### src/rtl/wb_port_arbiter_pkg.sv
// rtl/wb_port_arbiter_pkg.sv - shared types and writeback result mux for the write-port arbiter
package wb_port_arbiter_pkg;

  typedef logic [31:0] data_t;
  typedef logic [4:0]  reg_addr_t;

  typedef enum logic [1:0] {
    RESULT_ALU = 2'd0,
    RESULT_MEM = 2'd1,
    RESULT_PC4 = 2'd2
  } result_src_t;

  typedef enum logic {
    ARB_NORMAL = 1'b0,
    ARB_FORCE  = 1'b1
  } arb_state_t;

  typedef struct packed {
    reg_addr_t rd;
    data_t     data;
  } wb_entry_t;

  // Unused encoding falls back to the ALU result.
  function automatic data_t wb_result_mux(input result_src_t src, input data_t alu,
                                          input data_t mem, input data_t pc4);
    case (src)
      RESULT_MEM: return mem;
      RESULT_PC4: return pc4;
      default:    return alu;
    endcase
  endfunction

endpackage

### src/rtl/wb_mdu_fifo.sv
// rtl/wb_mdu_fifo.sv - MDU result buffer, pointers carry an extra wrap bit to tell full from empty
module wb_mdu_fifo
  import wb_port_arbiter_pkg::*;
#(
  parameter int FIFO_DEPTH = 2
) (
  input  logic      clk,
  input  logic      reset,
  input  logic      push,
  input  wb_entry_t entry,
  input  logic      pop,
  output logic      full,
  output logic      empty,
  output wb_entry_t head
);

  localparam int AW = $clog2(FIFO_DEPTH);

  wb_entry_t     mem [FIFO_DEPTH];
  logic [AW:0]   wr_ptr;
  logic [AW:0]   rd_ptr;

  assign empty = (wr_ptr == rd_ptr);
  assign full  = (wr_ptr[AW] != rd_ptr[AW]) && (wr_ptr[AW-1:0] == rd_ptr[AW-1:0]);
  assign head  = mem[rd_ptr[AW-1:0]];

  always_ff @(posedge clk) begin
    if (push) begin
      mem[wr_ptr[AW-1:0]] <= entry;
    end
  end

  always_ff @(posedge clk) begin
    if (reset) begin
      wr_ptr <= '0;
      rd_ptr <= '0;
    end else begin
      if (push) wr_ptr <= wr_ptr + 1'b1;
      if (pop)  rd_ptr <= rd_ptr + 1'b1;
    end
  end

endmodule

### src/rtl/wb_port_arbiter.sv
// rtl/wb_port_arbiter.sv - register-file write port arbiter (pipeline vs. buffered MDU results)
// Optional same-cycle MDU bypass into an empty buffer: define WB_ARB_BYPASS_EN.
module wb_port_arbiter
  import wb_port_arbiter_pkg::*;
#(
  parameter int FIFO_DEPTH   = 2,
  parameter int STARVE_LIMIT = 4
) (
  input  logic        clk,
  input  logic        reset,
  input  logic        wb_valid,
  input  logic        wb_reg_write,
  input  result_src_t wb_result_src,
  input  logic [31:0] wb_alu_result,
  input  logic [31:0] wb_read_data,
  input  logic [31:0] wb_pc_plus_4,
  input  logic [4:0]  wb_rd,
  output logic        wb_stall,
  input  logic        mdu_valid,
  output logic        mdu_ready,
  input  logic [4:0]  mdu_rd,
  input  logic [31:0] mdu_data,
  output logic        rf_we,
  output logic [4:0]  rf_waddr,
  output logic [31:0] rf_wdata
);

  localparam int            CW    = $clog2(STARVE_LIMIT + 1);
  localparam logic [CW-1:0] LIMIT = CW'(STARVE_LIMIT);

  arb_state_t    state;
  logic [CW-1:0] starve_cnt;
  logic [CW-1:0] cnt_inc;
  logic          fifo_full;
  logic          fifo_empty;
  wb_entry_t     head;
  wb_entry_t     push_entry;
  logic          pipe_req;
  logic          mdu_req;
  logic          accept;
  logic          push;
  logic          grant_pipe;
  logic          grant_mdu;
  logic          bypass;
  reg_addr_t     gnt_rd;
  data_t         gnt_data;

  assign pipe_req   = wb_valid & wb_reg_write;
  assign mdu_req    = !fifo_empty;
  assign mdu_ready  = !reset && !fifo_full;
  assign accept     = mdu_valid & mdu_ready;
  assign push       = accept & !bypass;
  assign push_entry = '{rd: mdu_rd, data: mdu_data};
  assign wb_stall   = !reset && (state == ARB_FORCE) && pipe_req;
  assign cnt_inc    = (starve_cnt == LIMIT) ? starve_cnt : starve_cnt + 1'b1;

  always_comb begin
    grant_pipe = 1'b0;
    grant_mdu  = 1'b0;
    bypass     = 1'b0;
    if (state == ARB_FORCE) grant_mdu = mdu_req;
    else if (pipe_req)      grant_pipe = 1'b1;
    else if (mdu_req)       grant_mdu = 1'b1;
`ifdef WB_ARB_BYPASS_EN
    else if (accept)        bypass = 1'b1;
`endif

    gnt_rd   = head.rd;
    gnt_data = head.data;
    if (grant_pipe) begin
      gnt_rd   = wb_rd;
      gnt_data = wb_result_mux(wb_result_src, wb_alu_result, wb_read_data, wb_pc_plus_4);
    end else if (bypass) begin
      gnt_rd   = mdu_rd;
      gnt_data = mdu_data;
    end
  end

  wb_mdu_fifo #(.FIFO_DEPTH(FIFO_DEPTH)) u_fifo (
    .clk   (clk),
    .reset (reset),
    .push  (push),
    .entry (push_entry),
    .pop   (grant_mdu),
    .full  (fifo_full),
    .empty (fifo_empty),
    .head  (head)
  );

  always_ff @(posedge clk) begin
    if (reset) begin
      state      <= ARB_NORMAL;
      starve_cnt <= '0;
      rf_we      <= 1'b0;
      rf_waddr   <= '0;
      rf_wdata   <= '0;
    end else begin
      rf_we <= 1'b0;
      // x0 grants still consume the request; they just never write.
      if (grant_pipe || grant_mdu || bypass) begin
        rf_we    <= (gnt_rd != '0);
        rf_waddr <= gnt_rd;
        rf_wdata <= gnt_data;
      end

      case (state)
        ARB_FORCE: state <= ARB_NORMAL;
        default: begin
          if (pipe_req && mdu_req) begin
            starve_cnt <= cnt_inc;
            if (cnt_inc == LIMIT) state <= ARB_FORCE;
          end
        end
      endcase

      if (grant_mdu || bypass) starve_cnt <= '0;
    end
  end

endmodule

### config.mk
export PLATFORM = ihp-sg13g2
export DESIGN_NAME = wb_port_arbiter
export DESIGN_NICKNAME = d
export VERILOG_FILES = /design/src/rtl/wb_port_arbiter_pkg.sv /design/src/rtl/wb_mdu_fifo.sv /design/src/rtl/wb_port_arbiter.sv
export SDC_FILE = /design/constraint.sdc
export NUM_CORES = 1
export LEC_CHECK = 0
export BUFFER_PORTS_ARGS = -buffer_cell sg13g2_buf_4
export CAP_MARGIN = 20
export CORE_MARGIN = 18
export CORE_UTILIZATION = 59
export CTS_CLUSTER_SIZE = 6
export DETAILED_ROUTE_END_ITERATION = 10
export HOLD_SLACK_MARGIN = 0.02
export PLACE_DENSITY = 0.88
export REMOVE_ABC_BUFFERS = 1
export SLEW_MARGIN = 10
export SYNTH_ARGS = -nofsm -noshare
export SYNTH_HDL_FRONTEND = slang
export SYNTH_SLANG_ARGS = --single-unit
### constraint.sdc
create_clock -name clk -period 2.8 [get_ports clk]
set_clock_uncertainty 0.15 [all_clocks]
set_input_delay 0.14 -clock clk [delete_from_list [all_inputs] [get_ports clk]]
set_output_delay 0.14 -clock clk [all_outputs]
set_load 0.02 [all_outputs]
==> metrics.md <==
| Metric | Value |
|---|---|
| Final worst slack | `754 ps` |
| Post-CTS Hold Fix Bufs | `68` |
| Largest net degree at the start of global routing | `17` |
| Area after DPL | `16000 um2` |
| Initial drt markers | `770` |
| Dpl ws | `1040 ps` |
| Setup TNS Final | `0 ps` |
| WL/cell | `33.7 um` |
| CTS tree | `done` |
| First-pass GRT wire length | `54900 um` |
| NetSw | `2.16 mW` |
| Synth Area per Inst | `19.1 um2` |
| Final setup viols | `0` |
| Critical Path Start Type | `primary input` |
| Fin nets | `1238` |
| Max_cap viols | `0` |
| TritonCTS Sinks | `121` |
| Share of layout cells above drive strength 1 | `21.4%` |
| Sw frac | `26.2%` |
| DRT Wirelength | `37000 um` |
| Max Root-Sink Buffers | `3` |
| Placement Rows | `38` |
| Top post-synthesis cells by area | `dfrbpq_1, mux2_1, nand2_1` |
| Crit Path Category | `primary input to register` |
| DR DRC count | `0` |
| Post-synthesis cell area | `12400 um2` |
| Final Cycle Share | `73.1%` |
| Seq/Total Area, Yosys | `47.6%` |
| Antenna violations before repair | `0` |
| Vias in the first global route | `7062` |
| Drt pass-1 iters | `5` |
| Clock share of power | `29.5%` |
| # Taps | `0` |
| Max-fanout violation count | `1` |
| Mapped Cells | `653` |
| Synth top area share | `47.6%` |
| Io pins | `185` |
| CP endpoint kind | `register` |
| Worst-path maximum fanout | `8` |
| Number of diodes | `0` |
| Failing checks | `max-fanout violations` |
| Synth-to-layout area growth | `50.0%` |
| Worst path arrival time | `2130 ps` |
| Worst r2r path cells | `8` |
| Final Cell Area | `18700 um2` |
| Sequential power share | `43.3%` |
| Die area | `32800 um2` |
| Worst-path clk slew | `20 ps` |
| Port bufs | `184` |
| Metal4 WL post-DR | `3990 um` |
| Total core area | `20800 um2` |
| Clk Latency, worst-skew pair | `370 ps` |
| Worst VDD drop | `6.90 mV` |
| Internal power | `6.09 mW` |
| Peak Freq | `489 MHz` |
| Die X | `181 um` |
| Worst Hold Class | `primary input to register` |
| Vias per cell | `6.44` |
| Wl on Metal2 | `18700 um` |
| Metal3 routed WL | `14200 um` |
| Dpl cells | `974` |
| Worst-Margin Slew | `334 ps` |
| Critical path required time | `2880 ps` |
| DIE HEIGHT | `181 um` |
| Endpoints failing hold | `0` |
| Yosys synthesis warning count | `1` |
| Initial core utilization | `59.8%` |
| H-tree level count | `5` |
| Min Clock Period, post-route | `2050 ps` |
| Max-slew headroom | `86.7%` |
| TritonCTS Buffers | `49` |
| Synth area leader | `dfrbpq_1` |
| Post-route insts no fill | `1098` |
| Clock root buffer | `buf_8` |
| Fillers | `513` |
| Layout Utilization | `89.6%` |
| All-Layer GR Usage | `14.9%` |
| Pleak | `356 nW` |
| GPL Wtd Cong | `0.587` |
| Synth cell types | `26` |
| Hold depth | `5` |
| Vias | `7067` |
| Antenna Nets Post-Route | `0` |
| RSZ-0062 raised after global routing | `no` |
| Combinational fraction of design power | `27.2%` |
| Total gr overflow | `0` |
| Max-slew violations | `0` |
| Status | `complete, but fails checks` |
| Number of synthesized register bits | `121` |
| Detailed placer's ending HPWL | `22900 um` |
| Post-cts resize count | `0` |
| Post-CTS Setup Repair Bufs | `0` |
| Pwr dens | `442 nW/um2` |
## synthesized netlist by cell type, drive strengths merged
cell    instances
and2            2
dfrbpq        121
nand3          10
nor4            1
a221oi          2
nand4           2
mux2          181
tiehi           1
and3           32
nor3            3
nor2            6
xnor2           3
xor2            1
nand2b         32
nand3b          1
a22oi          32
o21ai          35
inv             6
a21o            1
nand2          72
buf            62
a21oi          47
## state kept, by name, summed over array words and instances (netlist names), named ones only
register,cells
rf_waddr,5
u_fifo.mem,74
u_fifo.rd_ptr,2
rf_wdata,32
state,1
rf_we,1
starve_cnt,3
u_fifo.wr_ptr,2
## worst max-delay path, cell delays in order
cell	delay (ps)
buf_4	100
buf_2	160
buf_1	220
buf_1	290
mux2_1	230
dlygate4sd3_1	390
mux2_1	110
dlygate4sd3_1	380
nand2_1	50
a21oi_1	60
## cell usage in the layout (no fill, tap or decap), types with 2 or more instances in the layout
cell	count
o21ai_1	35
tiehi	121
dfrbpq_1	121
nand3_1	10
and2_1	2
buf_4	184
nand2b_1	32
a221oi_1	2
dlygate4sd3_1	68
nand2_1	72
xnor2_1	3
buf_1	78
a21oi_1	46
mux2_1	181
nand4_1	2
nor3_1	3
a22oi_1	32
buf_16	16
and3_1	32
buf_8	33
inv_1	13
nor2_1	6
## power by group through the flow
stage               combinational, mW  clock, mW  sequential [mW]
detailed placement               1.96          0             3.54
finish                           2.25       2.43             3.57
floorplan                        1.17          0             3.58
global placement                 1.87          0             3.52
CTS                              2.11       2.39             3.54
global route                     2.39       2.50             3.61
## final cells by class
| class | count | area [um2] | area share, % |
|---|---|---|---|
| flip-flops and latches | 121 | 5930 | 31.8 |
| multi-input cells | 463 | 5930 | 31.8 |
| repair buffers | 331 | 4360 | 23.3 |
| clock buffers | 49 | 1500 | 8.06 |
| tie cells | 121 | 878 | 4.71 |
| clock inverters | 7 | 38.1 | 0.204 |
| inverters | 6 | 32.7 | 0.175 |
## per-stage QoR
| step | hold WS [ps] | total power, mW |
|---|---|---|
| after floorplan | 42.7 | 4.75 |
| after global placement | 141 | 5.39 |
| after detailed placement | 150 | 5.51 |
| after CTS | 20.3 | 8.03 |
| after global routing | 20.6 | 8.51 |
| final | 33.7 | 8.25 |
## routing by layer
layer / track usage [%] / share of wire, % / vias up
Metal5: 0 / 0.18 / -
Metal4: 2.32 / 11 / 14
Metal3: 19.8 / 38 / 521
Metal2: 40.1 / 51 / 3351
Metal1: - / - / 3181
## cell families (layout without fill, tap and decap cells)
group / count (synthesis) / in the layout / share of synthesized area (%)
multiplexers: 181 / 181 / 26.4
buffers and inverters: 68 / 393 / 4.68
other: 1 / 121 / 0.0583
XOR/XNOR: 4 / 4 / 0.467
flip-flops: 121 / 121 / 47.6
AND/OR/NAND/NOR: 161 / 161 / 11.6
AO/OA/AOI/OAI: 117 / 117 / 9.15
## worst paths after layout
check / startpoint / end / slack [ps]
max: wb_result_src[0] / rf_wdata[0] / 750
min reg2reg: u_fifo.mem[1][22] / u_fifo.mem[1][22] / 170
max reg2reg: u_fifo.rd_ptr[1] / rf_wdata[27] / 850
min: wb_alu_result[1] / rf_wdata[1] / 30
Power figures use the tool's default switching activity.
